**config.mk**
```make
export PLATFORM = asap7
export DESIGN_NAME = sci_alu_op_sequencer
export DESIGN_NICKNAME = d
export VERILOG_FILES = /design/src/rtl/sci_alu_op_sequencer.sv
export SDC_FILE = /design/constraint.sdc
export NUM_CORES = 1
export LEC_CHECK = 0
export BUFFER_PORTS_ARGS = -buffer_cell BUFx2_ASAP7_75t_R
export CORE_MARGIN = 2
export CORE_UTILIZATION = 40
export CORNER = TC
export CTS_BUF_LIST = BUFx2_ASAP7_75t_R
export CTS_CLUSTER_DIAMETER = 8
export DETAILED_ROUTE_END_ITERATION = 10
export GPL_TIMING_DRIVEN = 1
export PLACE_DENSITY = 0.68
export SYNTH_ARGS = -nofsm -noshare
export SYNTH_HDL_FRONTEND = slang
export SYNTH_SLANG_ARGS = --single-unit
```
**constraint.sdc**
```tcl
# times in ps, capacitances in fF
create_clock -name clk -period 690 [get_ports clk]
set_input_delay 103.5 -clock clk [delete_from_list [all_inputs] [get_ports clk]]
set_output_delay 103.5 -clock clk [all_outputs]
set_load 2 [all_outputs]
```
**src/rtl/sci_alu_op_sequencer.sv**
```systemverilog
// +----------------------------------------------------------------------------+
// | sci_alu_op_sequencer: sweeps an opcode range over one operand pair through |
// | the latched ALU into a capture FIFO. Option: SCI_ALU_SEQ_ERR_ABORT_EN. R1.0|
// +----------------------------------------------------------------------------+
`default_nettype none

module sci_alu_op_sequencer #(
   parameter int SETTLE_CYCLES = 2,
   parameter int FIFO_DEPTH    = 8
) (
   input  logic                          clk,
   input  logic                          rst_n,
   input  logic                          start,
   input  logic [3:0]                    op_first,
   input  logic [3:0]                    op_last,
   input  logic [63:0]                   a_bits,
   input  logic [63:0]                   b_bits,
   output logic                          busy,
   output logic                          alu_enable,
   output logic [63:0]                   alu_a,
   output logic [63:0]                   alu_b,
   output logic [3:0]                    alu_opcode,
   input  logic [63:0]                   alu_result,
   input  logic                          alu_excep,
   input  logic                          alu_err,
   output logic                          res_valid,
   input  logic                          res_ready,
   output logic [3:0]                    res_opcode,
   output logic [63:0]                   res_data,
   output logic                          res_excep,
`ifdef SCI_ALU_SEQ_ERR_ABORT_EN
   output logic                          res_err,
   output logic [$clog2(FIFO_DEPTH):0]   res_count,
   output logic                          aborted
`else
   output logic                          res_err,
   output logic [$clog2(FIFO_DEPTH):0]   res_count
`endif
);

   localparam int              AW          = $clog2(FIFO_DEPTH);
   localparam int              CW          = (SETTLE_CYCLES > 1) ? $clog2(SETTLE_CYCLES) : 1;
   localparam logic [AW:0]     DEPTH_C     = (AW+1)'(FIFO_DEPTH);
   localparam logic [CW-1:0]   SETTLE_INIT = CW'(SETTLE_CYCLES - 1);

   typedef enum logic [2:0] {
      S_IDLE, S_DRIVE, S_SETTLE, S_CAPTURE, S_STALL, S_DONE
   } state_t;

   state_t         state_q, state_d;
   logic [3:0]     cur_op_q, cur_op_d, last_op_q, last_op_d;
   logic [63:0]    a_q, a_d, b_q, b_d;
   logic [63:0]    alu_a_q, alu_a_d, alu_b_q, alu_b_d;
   logic [3:0]     alu_opcode_q, alu_opcode_d;
   logic           alu_enable_q, alu_enable_d;
   logic           busy_q, busy_d;
   logic [CW-1:0]  cnt_q, cnt_d;
   logic [AW-1:0]  wr_ptr_q, wr_ptr_d, rd_ptr_q, rd_ptr_d;
   logic [AW:0]    count_q, count_d;
   logic [69:0]    mem_q [FIFO_DEPTH];
   logic           push, pop, full_after_pop, stop;
   logic [69:0]    head;
`ifdef SCI_ALU_SEQ_ERR_ABORT_EN
   logic           aborted_q, aborted_d;
`endif

   always_comb begin
      pop            = (count_q != '0) && res_ready;
      // A same-cycle pop frees a slot, so it never forces a stall
      full_after_pop = (count_q == DEPTH_C) && !pop;
`ifdef SCI_ALU_SEQ_ERR_ABORT_EN
      stop           = (cur_op_q == last_op_q) || alu_err;
`else
      stop           = (cur_op_q == last_op_q);
`endif
      state_d      = state_q;
      cur_op_d     = cur_op_q;
      last_op_d    = last_op_q;
      a_d          = a_q;
      b_d          = b_q;
      alu_a_d      = alu_a_q;
      alu_b_d      = alu_b_q;
      alu_opcode_d = alu_opcode_q;
      alu_enable_d = alu_enable_q;
      cnt_d        = cnt_q;
      push         = 1'b0;
      busy_d       = (state_q != S_IDLE) || start;
`ifdef SCI_ALU_SEQ_ERR_ABORT_EN
      aborted_d    = aborted_q;
`endif
      case (state_q)
         S_IDLE: begin
            if (start) begin
               a_d       = a_bits;
               b_d       = b_bits;
               cur_op_d  = op_first;
               last_op_d = op_last;
               state_d   = S_DRIVE;
`ifdef SCI_ALU_SEQ_ERR_ABORT_EN
               aborted_d = 1'b0;
`endif
            end
         end
         S_DRIVE: begin
            alu_opcode_d = cur_op_q;
            alu_a_d      = a_q;
            alu_b_d      = b_q;
            alu_enable_d = 1'b1;
            cnt_d        = SETTLE_INIT;
            state_d      = S_SETTLE;
         end
         S_SETTLE: begin
            if (cnt_q == '0) state_d = S_CAPTURE;
            else             cnt_d   = cnt_q - CW'(1);
         end
         S_CAPTURE: begin
            if (full_after_pop) begin
               state_d = S_STALL;
            end else begin
               push = 1'b1;
`ifdef SCI_ALU_SEQ_ERR_ABORT_EN
               if (alu_err) aborted_d = 1'b1;
`endif
               if (stop) begin
                  state_d = S_DONE;
               end else begin
                  cur_op_d = cur_op_q + 4'd1;
                  state_d  = S_DRIVE;
               end
            end
         end
         S_STALL: begin
            if (count_q != DEPTH_C) state_d = S_CAPTURE;
         end
         S_DONE: begin
            alu_enable_d = 1'b0;
            state_d      = S_IDLE;
         end
         default: state_d = S_IDLE;
      endcase
      count_d  = count_q + (AW+1)'(push) - (AW+1)'(pop);
      wr_ptr_d = wr_ptr_q + AW'(push);
      rd_ptr_d = rd_ptr_q + AW'(pop);
   end

   always_ff @(posedge clk or negedge rst_n) begin
      if (!rst_n) begin
         state_q      <= S_IDLE;
         cur_op_q     <= '0;
         last_op_q    <= '0;
         a_q          <= '0;
         b_q          <= '0;
         alu_a_q      <= '0;
         alu_b_q      <= '0;
         alu_opcode_q <= '0;
         alu_enable_q <= 1'b0;
         busy_q       <= 1'b0;
         cnt_q        <= '0;
         wr_ptr_q     <= '0;
         rd_ptr_q     <= '0;
         count_q      <= '0;
`ifdef SCI_ALU_SEQ_ERR_ABORT_EN
         aborted_q    <= 1'b0;
`endif
      end else begin
         state_q      <= state_d;
         cur_op_q     <= cur_op_d;
         last_op_q    <= last_op_d;
         a_q          <= a_d;
         b_q          <= b_d;
         alu_a_q      <= alu_a_d;
         alu_b_q      <= alu_b_d;
         alu_opcode_q <= alu_opcode_d;
         alu_enable_q <= alu_enable_d;
         busy_q       <= busy_d;
         cnt_q        <= cnt_d;
         wr_ptr_q     <= wr_ptr_d;
         rd_ptr_q     <= rd_ptr_d;
         count_q      <= count_d;
`ifdef SCI_ALU_SEQ_ERR_ABORT_EN
         aborted_q    <= aborted_d;
`endif
      end
   end

   // Storage needs no reset: outputs are masked while the FIFO is empty
   always_ff @(posedge clk) begin
      if (push) mem_q[wr_ptr_q] <= {cur_op_q, alu_result, alu_excep, alu_err};
   end

   assign head       = mem_q[rd_ptr_q];
   assign res_valid  = (count_q != '0);
   assign {res_opcode, res_data, res_excep, res_err} = res_valid ? head : 70'd0;
   assign res_count  = count_q;
   assign busy       = busy_q;
   assign alu_enable = alu_enable_q;
   assign alu_a      = alu_a_q;
   assign alu_b      = alu_b_q;
   assign alu_opcode = alu_opcode_q;
`ifdef SCI_ALU_SEQ_ERR_ABORT_EN
   assign aborted    = aborted_q;
`endif

endmodule

`default_nettype wire

```
After elaboration in Yosys (flattened, before gate mapping)

Memory sizes are Yosys's and may differ from the RTL's.
Index checks and enable logic that the tools add are counted.

Word-level logic and storage cells: 65
Bits of input ports: 206
Register bits: 284
Output and inout port bits: 209
Memories kept: 1
RAM bits: 560

Eq/ne operators: 13
Add/sub/neg operators: 6
Reduce and logical (&&, ||, !) cells: 13
Multiplexer cells: 18

Memory list:

| memory | words | bits a word | rd ports | clocked after Yosys merged registers in | write ports | line | source |
|---|---|---|---|---|---|---|---|
| mem_q  | 8     | 70          | 1        | 0                                       | 1           | 60   | `logic [69:0] mem_q [FIFO_DEPTH];` |

Operators by type and width:

| cell                | count |
|---|---|
| $mux 70             | 1 |
| $mux 3              | 5 |
| $pmux 3 s5          | 1 |
| $mux 4              | 3 |
| $ne 2x2->1 const B  | 5 |
| $pmux 4 s2          | 1 |
| $add 3x1->3         | 2 |
| $eq 3x2->1 const B  | 2 |
| $eq 3x3->1 const B  | 2 |
| $reduce_bool 2->1   | 3 |
| $mux 1              | 5 |
| $add 4x1->4         | 1 |
| $add 4x1->4 const B | 1 |
| $eq 4x4->1          | 1 |
| $eq 4x4->1 const B  | 1 |
| $ne 4x4->1 const B  | 1 |
| $pmux 1 s2          | 2 |
| $reduce_and 4->1    | 1 |
| $reduce_bool 4->1   | 1 |
| $sub 4x1->4         | 1 |
| $eq 3x1->1 const B  | 1 |
| $logic_not 3->1     | 1 |
| $reduce_and 3->1    | 1 |
| $reduce_bool 3->1   | 1 |
| 5 further kinds     | 6 |

Longest topological paths before layout

Gate-level depths: netlist (run 1).

Word-level depth: 8
Mapped depth: 10
Gate-level depth less buffers: 8

Worst setup path before layout (run 1)

OpenSTA, ideal clock, no wires.

Kind: register to output
From: register rd_ptr_q[0]
To: output res_data[52]
Cell stages (with the launch flop): 7
Arrival time: 256.6 ps
Path buffers: 3
Required time: 586.5 ps
Setup slack: 329.9 ps
Cells stage by stage: DFFASRHQNx1 BUFx2 BUFx2 BUFx2 OA211x2 OR3x1 OA211x2

Longest elaborated chain between the ends: 2

Ends and longest elaborated chain:

| item                     | line | source |
|---|---|---|
| start: declaration       | 58   | `logic [AW-1:0] wr_ptr_q, wr_ptr_d, rd_ptr_q, rd_ptr_d;` |
| start signal: assignment | 178  | `rd_ptr_q <= rd_ptr_d;` |
| $mem_v2 8x70             | -    |  |
| $mux 70                  | 193  | `assign {res_opcode, res_data, res_excep, res_err} = res_valid ? head : 70'd0;` |
| end: declaration         | 29   | `output logic [63:0] res_data,` |

No other way between the ends.

Final worst setup path (run 1)

From: register rd_ptr_q[1]
To: output res_data[63]

The elaborated chain is that of the path after synthesis.

==> reports/results.ini, run 1 <==
[timing]
hold_viol = 0
skew_ps = 11.2
finalSetupViolCount = 8
timing.final.crit_share_pct = 101
setup_ws_ps = -6.76
slew_violations = 107
rsz0062_at_grt = yes
worstMarginPinSlew_ps = 369
timing.final.crit_period_ps = 697
fmax_mhz = 1440
relSlewSlack_pct = -15.4

[cells_and_area]
drive_above_1_share_pct = 40.4
layout.nets = 5650
antenna-diode-count = 0
fin_util_pct = 48.6
areaGrowthSynthToFinish_pct = 20.1

[critical_path]
path_max_fanout = 120
arrival_ps = 593
start_kind = flop
crit_path_end_kind = output pin
crit_required_ps = 587
crit_type = flop to output pin

[route]
routed_via_density = 6.98
wl_m3_um = 6070
top_layer_used = M5
wl_m4_um = 1980
drc = 0
routed-via-count = 41100
drt_iter0_drc = 1020
wl_um = 13700
dr.pass1.iters = 4
wire_per_inst_um = 2.33
m2Wirelength_um = 5280
antenna_left = 0

[outcome]
status = complete, but fails checks
violations = max-slew violations, negative setup slack

[pwr]
power_uw = 8330
p_per_area_nw_per_um2 = 12600
power_frac_comb_pct = 49.7
p_int_uw = 5350
p_leak_uw = 0.487
seqPwrFrac_pct = 39.5
swShare_pct = 35.8
p_sw_uw = 2980
power_frac_clock_pct = 10.8
vdd_drop_max_uv = 5640

[placed_design]
post-dp-hpwl_um = 7900
place.gp.congestion = 0.549
port_buffers = 414
pre_cts_slack_ps = 193

[synth]
syn-cell-area_um2 = 550
yosysUniqueCellTypes = 32
synthArstFlopShare_pct = 33.6
syn_inst = 4085
ys_seq_area_share_pct = 49.3
ys_warn_count = 1
synth-seq-cells = 844
ys.flop_type = DFFHQNx1
syn_area_per_cell_um2 = 0.135

[floorplan]
die_x_um = 41.1
core_um2 = 1360
die_area_um2 = 1690
ios = 415
start_util_pct = 40.5
rows = 136
die_y_um = 41.1

[grt]
grt_pass1_wl_um = 20100
gr-total-overflow = 0
grt_pass1_vias = 35600
grt_usage_pct = 9.20
grt_max_degree = 158

[hold_path]
hold_class = input pin to asynchronous set/reset pin

[clock_tree]
htreeDepth = 4
clk_latency_ps = 146
cts_buffers = 156
cts_tree = built
cts_sinks = 844
cts.clk_slew.worst_paths_ps = 27
cts_root_buf = BUFx2
clk_path_buf_depth = 3

[run]
max-cap-violations = 0

[sequential cells by signal, indices dropped and copies added (netlist names), 3 cells and up]
signal      flops
alu_opcode      4
alu_a          64
last_op_q       4
wr_ptr_q        3
rd_ptr_q        3
mem_q         560
cur_op_q        4
a_q            64
b_q            64
res_count       4
alu_b          64
state_q         3
[area by class of cell]
class,instances,area (um^2)
Clock buffer,228,16.6
Clock inverter,41,2.78
Fill cell,6536,698
Inverter,433,19.1
Multi-Input combinational cell,2503,235
Sequential cell,844,271
Tap cell,341,9.94
Tie cell,284,12.4
Timing Repair Buffer,1221,93.5
[routing by layer]
layer	track usage, %	vias up
M1	-	15700
M7	0	-
M2	22.4	22200
M5	2.15	0
M6	0	0
M3	16.4	2748
M4	4.60	407
[per-stage QoR]
step | hold WS [ps] | instances | setup TNS, ps | area [um^2]
floorplan | 53.5 | 4368 | 0 | 562
global placement | 54.5 | 4858 | 0 | 583
detailed placement | 55.1 | 4858 | 0 | 583
CTS | 1.29 | 5736 | 0 | 647
global route | -0.856 | 5895 | -204 | 660
finish | 26.9 | 5895 | -16.5 | 660
[power groups by stage]
| stage | registers (uW) | logic [uW] | clock network, uW |
|---|---|---|---|
| after detailed placement | 3340 | 3860 | 0 |
| after global placement | 3340 | 3840 | 0 |
| after global routing | 3340 | 4340 | 971 |
| after CTS | 3290 | 4070 | 909 |
| after floorplan | 3280 | 3270 | 0 |
| final | 3290 | 4140 | 900 |
[synthesized netlist by cell type (all sizes together), types with 4 or more instances]
master	number	area, um^2
XOR2	5	0.802
INV	433	19.0
AO21	602	52.7
OR5	5	0.583
AND2	80	7.00
XNOR2	9	1.44
BUF	304	24.5
AND5	4	0.991
DFFASRHQN	284	108
AOI21	9	1.05
OA211	280	32.7
DFFHQN	560	163
OR3	84	7.35
OA21	359	36.6
NOR2	463	40.5
AND3	13	1.25
NAND2	575	50.4
[placed cells by master, fill, tap and decap left out, types with 3 or more instances in the layout]
master	instances
BUFx2	1400
AO21x1	602
NAND2x1	574
DFFHQNx1	560
NOR2x1	463
INVx1	424
OA21x2	359
DFFASRHQNx1	284
TIEHIx1	284
OA211x2	280
OR3x1	84
AND2x2	80
INVx2	34
BUFx3	18
BUFx6f	15
AND3x1	12
XNOR2x2	9
INVx3	9
AOI21x1	9
BUFx10	8
OR5x1	5
XOR2x2	5
INVx4	4
BUFx24	4
OR4x1	3
AO32x1	3
AND5x2	3
[logic make-up (layout without fill, tap and decap cells)]
logic type	after synthesis	after routing	share of synthesized area [%]
other	1	284	0.00796
XOR/XNOR	14	14	0.408
buffers and inverters	737	1923	7.92
AO/OA/AOI/OAI	1257	1257	22.6
AND/OR/NAND/NOR	1231	1231	19.8
flip-flops	844	844	49.3
adder cells (fa/ha/maj)	1	1	0.0371
[worst max-delay path, cell delays in order (launching register included)]
cell         delay, ps
DFFASRHQNx1         76
BUFx12              41
OA211x2            123
OR3x1               31
OA211x2             36
BUFx2               25
[path summary, 6_finish.rpt]
kind | from | end | slack, ps | cells after the start
max in group asynchronous | rst_n | b_q[29] | 567 | 5
worst min register to register | mem_q[0][69] | mem_q[0][69] | 54 | 1
min in group clk | b_bits[26] | b_q[26] | 27 | 5
worst max register to register | state_q[0] | mem_q[6][6] | 222 | 6
worst max-delay path | rd_ptr_q[1] | res_data[63] | -7 | 5
worst min-delay path | rst_n | alu_a[2] | 27 | 5
[what timing repair did]
action	4_1_cts	5_1_grt
hold buffers	609	151
endpoints found under the hold margin	781	153
setup endpoints to repair	0	64
setup buffers	0	3
(Power assumes the default switching activity.)
==> run 2: changes to the inputs <==
--- a/config.mk
+++ b/config.mk
@@ -6,7 +6,7 @@
 export NUM_CORES = 1
 export LEC_CHECK = 0
 export BUFFER_PORTS_ARGS = -buffer_cell BUFx2_ASAP7_75t_R
-export CORE_MARGIN = 2
+export CORE_MARGIN = 1
 export CORE_UTILIZATION = 40
 export CORNER = TC
 export CTS_BUF_LIST = BUFx2_ASAP7_75t_R
==> reports/results.ini, run 2 (synthesized netlist as in run 1, its figures left out) <==
[pwr]
p_leak_uw = 0.492  ; was 0.487 uW
vdd_drop_max_uv = 4320  ; was 5640 uV
p_per_area_nw_per_um2 = 12500  ; was 12600 nW/um^2

[outcome]
violations = max-slew violations  ; was max-slew violations, negative setup slack
status = complete, but fails checks  ; unchanged

[placed_design]
post-dp-hpwl_um = 7390  ; was 7900 um
port_buffers = 414  ; unchanged
pre_cts_slack_ps = 188  ; was 193 ps
place.gp.congestion = 0.549  ; about the same
place_inst = 4874  ; was 4858

[cells_and_area]
final_cell_count_no_fill = 5942  ; was 5895
layout.nets = 5708  ; was 5650
final_common_cell = BUFx2  ; unchanged
largest_register = mem_q  ; unchanged
drive_above_1_share_pct = 40.8  ; was 40.4%
layout_common_cells = BUFx2 (1446), AO21x1 (602), NAND2x1 (574)  ; was BUFx2 (1400), AO21x1 (602), NAND2x1 (574)
areaGrowthSynthToFinish_pct = 20.8  ; was 20.1%
largest_reg_flops = 560  ; unchanged
antenna-diode-count = 0  ; unchanged

[critical_path]
path_buf_inv = 2  ; unchanged
ff2ff_path_depth = 6  ; unchanged
critPathMaxStageDelay_ps = 105  ; was 123 ps
crit_top_cell = OA211x2  ; unchanged
reg2reg_slack_ps = 193  ; was 222 ps
r2r-start = state_q[0]  ; unchanged
crit_required_ps = 587  ; about the same
critPathSlowestCell = OA211x2  ; unchanged
cp_top_family = compound AO/OA/AOI/OAI gates  ; unchanged
arrival_ps = 565  ; was 593 ps
path_cells = BUFx10 > OA211x2 > OR3x1 > OA211x2 > BUFx2  ; was BUFx12 > OA211x2 > OR3x1 > OA211x2 > BUFx2
path_max_fanout = 131  ; was 120
r2r_end = mem_q[7][40]  ; was mem_q[6][6]
crit_type = flop to output pin  ; unchanged
start_kind = flop  ; unchanged
crit_path_end_kind = output pin  ; unchanged

[route]
wire_per_inst_um = 2.19  ; was 2.33 um
routed-via-count = 41000  ; was 41100
m2Wirelength_um = 4830  ; was 5280 um
drt_iter0_drc = 988  ; was 1020
dr.pass1.iters = 4  ; unchanged
wl_m4_um = 1730  ; was 1980 um
drc = 0  ; unchanged
wl_m3_um = 6100  ; was 6070 um
wl_um = 13000  ; was 13700 um
routed_via_density = 6.89  ; was 6.98
antenna_left = 0  ; unchanged

[grt]
gr-total-overflow = 0  ; unchanged
grt_max_degree = 154  ; was 158
grt_pass1_wl_um = 19200  ; was 20100 um
grt_usage_pct = 9.71  ; was 9.20%
grt_pass1_vias = 36700  ; was 35600

[floorplan]
die_y_um = 39.1  ; was 41.1 um
rows = 137  ; was 136
die_area_um2 = 1530  ; was 1690 um^2
die_x_um = 39.1  ; was 41.1 um
core_um2 = 1370  ; was 1360 um^2
start_util_pct = 40.1  ; was 40.5%
ios = 415  ; unchanged

[clock_tree]
cts_tree = built  ; unchanged
clk_latency_ps = 154  ; was 146 ps
cts_buffers = 157  ; was 156
postCtsSetupBuffers = 0  ; unchanged
htreeDepth = 4  ; unchanged
cts_sinks = 844  ; unchanged
cts_root_buf = BUFx2  ; unchanged
clk_path_buf_depth = 3  ; unchanged
cts.clk_slew.worst_paths_ps = 25  ; was 27 ps

[hold_path]
hold_end = b_q[8]
min_from = b_bits[8]
hold_depth = 5
hold_class = input pin to flop  ; was input pin to asynchronous set/reset pin

[timing]
finalSetupViolCount = 0  ; was 8
worstMarginPinSlew_ps = 341  ; was 369 ps
fmax_mhz = 1500  ; was 1440 MHz
slew_violations = 116  ; was 107
timing.final.crit_period_ps = 669  ; was 697 ps
timing.final.crit_share_pct = 96.9  ; was 101%
hold_viol = 0  ; unchanged
skew_ps = 20.3  ; was 11.2 ps
relSlewSlack_pct = -6.63  ; was -15.4%
hold_slack_ps = 31.1  ; was 26.9 ps
setup_ws_ps = 21.4  ; was -6.76 ps

[run]
max-cap-violations = 0  ; unchanged

## run 2: cell types whose count changed in the layout (fill, tap and decap cells not counted), moves of 2 or more
cell	change
INVx3	-5
INVx2	-11
INVx5	+2
INVx6	-2
BUFx6f	+8
INVx4	+5
BUFx3	+3
BUFx2	+46
## run 2: worst max-delay path by stage
stage	from	end	slack, ps	depth (start not counted)
floorplan	rd_ptr_q[0]	res_data[52]	330	6
global placement	rd_ptr_q[1]	res_data[27]	181	6
detailed placement	rd_ptr_q[1]	res_data[27]	188	6
CTS	rd_ptr_q[1]	res_data[27]	9	6
global route	rd_ptr_q[1]	res_data[54]	-7	5
finish	rd_ptr_q[1]	res_data[56]	21	5
## run 2: what timing repair did
item,4_1_cts,5_1_grt
setup endpoints to repair,0,13
hold buffers,641,166
endpoints found under the hold margin,783,222
## run 2: worst min-delay path, stage by stage
cell	delay (ps)
BUFx2	15
BUFx2	18
BUFx2	18
AO21x1	20
BUFx2	18
## run 2: layer usage
metal,share of wire [%],global-route usage [%]
M3,47,18.6
M7,0,0
M2,37,22.6
M6,0,0
M5,2.6,2.22
M4,13,4.40
## run 2: layout make-up
class	instances	area [um^2]
multi-input combinational	2503	235
clock buffer	227	16.5
fill	6555	706
sequential	844	271
clock inverter	30	2.20
inverter	433	19.1
tap	343	10.0
tie	284	12.4
timing repair buffer	1278	97.7
## run 2: stage by stage
| stage | total power (uW) | instance area, um^2 | setup TNS, ps | util [%] |
|---|---|---|---|---|
| floorplan | 6550 | 562 | 0 | - |
| global placement | 7150 | 585 | 0 | 42.7 |
| detailed placement | 7180 | 585 | 0 | 42.7 |
| CTS | 8250 | 650 | 0 | 47.5 |
| global route | 8630 | 664 | -34.9 | 48.5 |
| finish | 8310 | 664 | 0 | 48.5 |
## run 2: power by group
group | switching, uW | internal [uW]
Sequential | 527 | 2760
Clock | 547 | 339
Combinational | 1890 | 2250
Total | 2960 | 5350
==> run 3: changes to the inputs <==
--- a/config.mk
+++ b/config.mk
@@ -5,7 +5,10 @@
 export SDC_FILE = /design/constraint.sdc
 export NUM_CORES = 1
 export LEC_CHECK = 0
+export ABC_AREA = 1
 export BUFFER_PORTS_ARGS = -buffer_cell BUFx2_ASAP7_75t_R
+export CELL_PAD_IN_SITES_DETAIL_PLACEMENT = 0
+export CELL_PAD_IN_SITES_GLOBAL_PLACEMENT = 2
 export CORE_MARGIN = 1
 export CORE_UTILIZATION = 40
 export CORNER = TC
@@ -13,7 +16,7 @@
 export CTS_CLUSTER_DIAMETER = 8
 export DETAILED_ROUTE_END_ITERATION = 10
 export GPL_TIMING_DRIVEN = 1
-export PLACE_DENSITY = 0.68
+export PLACE_DENSITY = 0.91
 export SYNTH_ARGS = -nofsm -noshare
 export SYNTH_HDL_FRONTEND = slang
 export SYNTH_SLANG_ARGS = --single-unit
==> reports/results.ini, run 3 <==
[outcome]
status = complete, but fails checks  ; unchanged
violations = max-slew violations  ; unchanged

[critical_path]
r2r_end = mem_q[1][35]  ; was mem_q[7][40]
crit_top_cell = AO21x1  ; was OA211x2
critPathSlowestCell = DFFASRHQNx1  ; was OA211x2
path_cells = BUFx10 > BUFx24 > AO21x1 > AO21x1 > AO21x1 > AOI21x1 > BUFx2  ; was BUFx10 > OA211x2 > OR3x1 > OA211x2 > BUFx2
critPathMaxStageDelay_ps = 82  ; was 105 ps
start_kind = flop  ; unchanged
crit_required_ps = 587  ; about the same
crit_path_end_kind = output pin  ; unchanged
endpoint = res_data[47]  ; was res_data[56]
path_max_fanout = 57  ; was 131
r2r-start = res_count[1]  ; was state_q[0]
ff2ff_path_depth = 8  ; was 6
arrival_ps = 549  ; was 565 ps
crit_start = rd_ptr_q[0]  ; was rd_ptr_q[1]
reg2reg_slack_ps = 201  ; was 193 ps
crit_type = flop to output pin  ; unchanged

[synth]
yosysUniqueCellTypes = 26  ; was 32
synth.top_cells.by_count = AO21x1 (972), INVx1 (829), OAI21x1 (567)  ; was AO21x1 (602), NAND2x1 (574), DFFHQNx1 (560)
yosysTopAreaCell = DFFHQNx1  ; unchanged
synth-seq-cells = 844  ; unchanged
yosys-top-cells-area = DFFHQNx1 (28%), DFFASRHQNx1 (19%), AO21x1 (15%), OAI21x1 (11%), NAND2x1 (8.1%)  ; was DFFHQNx1 (30%), DFFASRHQNx1 (20%), AO21x1 (9.6%), NAND2x1 (9.1%), NOR2x1 (7.4%)
synth.most_common_cell = AO21x1  ; unchanged
ys.flop_type = DFFHQNx1  ; unchanged
ys_warn_count = 1  ; unchanged
synthArstFlopShare_pct = 33.6  ; unchanged
syn_inst = 4493  ; was 4085
ys_seq_area_share_pct = 47.0  ; was 49.3%
netlist.area_leader.share_pct = 28.4  ; was 29.7%
syn-cell-area_um2 = 576  ; was 550 um^2
syn_area_per_cell_um2 = 0.128  ; was 0.135 um^2

[timing]
final.setup.tns_ps = 0  ; unchanged
fmax_mhz = 1530  ; was 1500 MHz
worstMarginPinSlew_ps = 322  ; was 341 ps
rsz0062_at_grt = no
slew_violations = 6  ; was 116
relSlewSlack_pct = -0.606  ; was -6.63%
timing.final.crit_share_pct = 94.6  ; was 96.9%
timing.final.crit_period_ps = 653  ; was 669 ps
hold_viol = 0  ; unchanged
finalSetupViolCount = 0  ; unchanged
skew_ps = 14.2  ; was 20.3 ps

[route]
drc = 0  ; unchanged
antenna_left = 0  ; unchanged
wire_per_inst_um = 2.15  ; was 2.19 um
wl_m4_um = 1010  ; was 1730 um
routed_via_density = 6.63  ; was 6.89
dr.pass1.iters = 4  ; unchanged
m2Wirelength_um = 5120  ; was 4830 um
wl_m3_um = 6600  ; was 6100 um
drt_iter0_drc = 833  ; was 988
routed-via-count = 41100  ; was 41000
wl_um = 13300  ; was 13000 um

[floorplan]
die_y_um = 39.9  ; was 39.1 um
ios = 415  ; unchanged
die_area_um2 = 1600  ; was 1530 um^2
rows = 140  ; was 137
core_um2 = 1430  ; was 1370 um^2
die_x_um = 39.9  ; was 39.1 um
start_util_pct = 40.2  ; was 40.1%

[grt]
grt_usage_pct = 9.75  ; was 9.71%
grt_pass1_vias = 37700  ; was 36700
grt_pass1_wl_um = 20100  ; was 19200 um
grt_max_degree = 167  ; was 154
gr-total-overflow = 0  ; unchanged

[cells_and_area]
layout_common_cells = BUFx2 (1287), AO21x1 (972), INVx1 (825)  ; was BUFx2 (1446), AO21x1 (602), NAND2x1 (574)
layout.nets = 5938  ; was 5708
largest_register = mem_q  ; unchanged
areaGrowthSynthToFinish_pct = 17.6  ; was 20.8%
largest_reg_flops = 560  ; unchanged
drive_above_1_share_pct = 24.8  ; was 40.8%
stdcell_area_um2 = 677  ; was 664 um^2
num-fill-cells = 7399  ; was 6555
antenna-diode-count = 0  ; unchanged
final_common_cell = BUFx2  ; unchanged

[pwr]
p_sw_uw = 3000  ; was 2960 uW
power_frac_comb_pct = 49.7  ; was 49.8%
p_per_area_nw_per_um2 = 11300  ; was 12500 nW/um^2
p_leak_uw = 0.504  ; was 0.492 uW
power_frac_clock_pct = 12.0  ; was 10.7%
power_uw = 7630  ; was 8310 uW
swShare_pct = 39.2  ; was 35.6%
p_int_uw = 4640  ; was 5350 uW
seqPwrFrac_pct = 38.3  ; was 39.6%
vdd_drop_max_uv = 5700  ; was 4320 uV

[placed_design]
place.gp.congestion = 0.554  ; was 0.549
port_buffers = 414  ; unchanged
dpl_cell_area_um2 = 609  ; was 585 um^2
post-dp-hpwl_um = 7740  ; was 7390 um

[clock_tree]
cts_sinks = 844  ; unchanged
htreeDepth = 4  ; unchanged
clk_path_buf_depth = 3  ; unchanged
cts_root_buf = BUFx2  ; unchanged
cts_tree = built  ; unchanged
cts.clk_slew.worst_paths_ps = 24  ; was 25 ps
cts_buffers = 158  ; was 157
clk_latency_ps = 150  ; was 154 ps

[run]
max-cap-violations = 0  ; unchanged

[hold_path]
hold_class = input pin to flop  ; unchanged

==> run 3: final cells by class <==
| class | count | area (um^2) | area share [%] |
|---|---|---|---|
| tie | 284 | 12.4 | 1.83 |
| sequential | 844 | 271 | 40.0 |
| clock buffer | 243 | 17.7 | 2.62 |
| inverter | 831 | 36.6 | 5.40 |
| clock inverter | 35 | 2.39 | 0.353 |
| timing repair buffer | 1104 | 85.0 | 12.6 |
| tap | 351 | 10.2 | 1.51 |
| multi-input combinational | 2508 | 242 | 35.7 |
==> run 3: worst min-delay path by stage <==
stage,startpoint,endpoint,slack [ps],cells past startpoint
floorplan,mem_q[3][50],mem_q[3][50],66,3
global placement,mem_q[3][10],mem_q[3][10],68,3
detailed placement,mem_q[3][24],mem_q[3][24],68,3
CTS,b_bits[41],b_q[41],0.04,5
global route,alu_result[58],mem_q[7][60],0.09,4
finish,alu_result[14],mem_q[4][16],28,4
==> run 3: logic make-up after synthesis <==
group / after synthesis / share of synthesized area (%)
xor gates and xnor gates: 14 / 0.390
AOI/OAI and AO/OA: 1618 / 27.8
DFF: 844 / 47.0
and+or+nand+nor: 875 / 13.8
buffers and inverters: 1140 / 10.9
adders and majority gates: 1 / 0.0354
other: 1 / 0.00759
==> run 3: routing by layer <==
metal	vias up	GRT usage, %	part of all wire (%)
M7	-	0	0
M1	16300	-	-
M3	1963	19.9	50
M2	22300	22.0	38
M4	533	2.54	7.6
M6	0	0	0
M5	0	3.26	4.3
==> run 3: worst max-delay path: cells and delay by family (launching register included) <==
kind / cells / cell delay [ps]
flip-flops: 1 / 82
AO/OA/AOI/OAI: 4 / 104
buffers and inverters: 3 / 132
==> run 3: power by group through the flow <==
| stage | Combinational (uW) | Sequential, uW | Clock [uW] |
|---|---|---|---|
| 3_3_place_gp | 3600 | 2990 | 0 |
| 2_1_floorplan | 3060 | 2920 | 0 |
| 6_report | 3800 | 2920 | 917 |
| 5_1_grt | 4010 | 2960 | 994 |
| 3_5_place_dp | 3620 | 2990 | 0 |
| 4_1_cts | 3780 | 2920 | 933 |
==> run 3: through the flow <==
step / util, % / hold slack [ps] / instances / worst slack, ps
after global routing: 47.3 / 0.0902 / 6200 / 12.8
final: 47.3 / 27.6 / 6200 / 37.4
after detailed placement: 42.5 / 67.7 / 5284 / 146
after CTS: 46.3 / 0.0443 / 6032 / 62.4
after floorplan: - / 65.9 / 4776 / 339
after global placement: 42.5 / 67.6 / 5284 / 154
==> run 3: what timing repair did <==
item,4_1_cts,5_1_grt
setup buffers,2,0
setup endpoints to repair,36,8
hold buffers,468,164
pin swaps,0,1
cloned,0,1
hold endpoints to repair,797,495
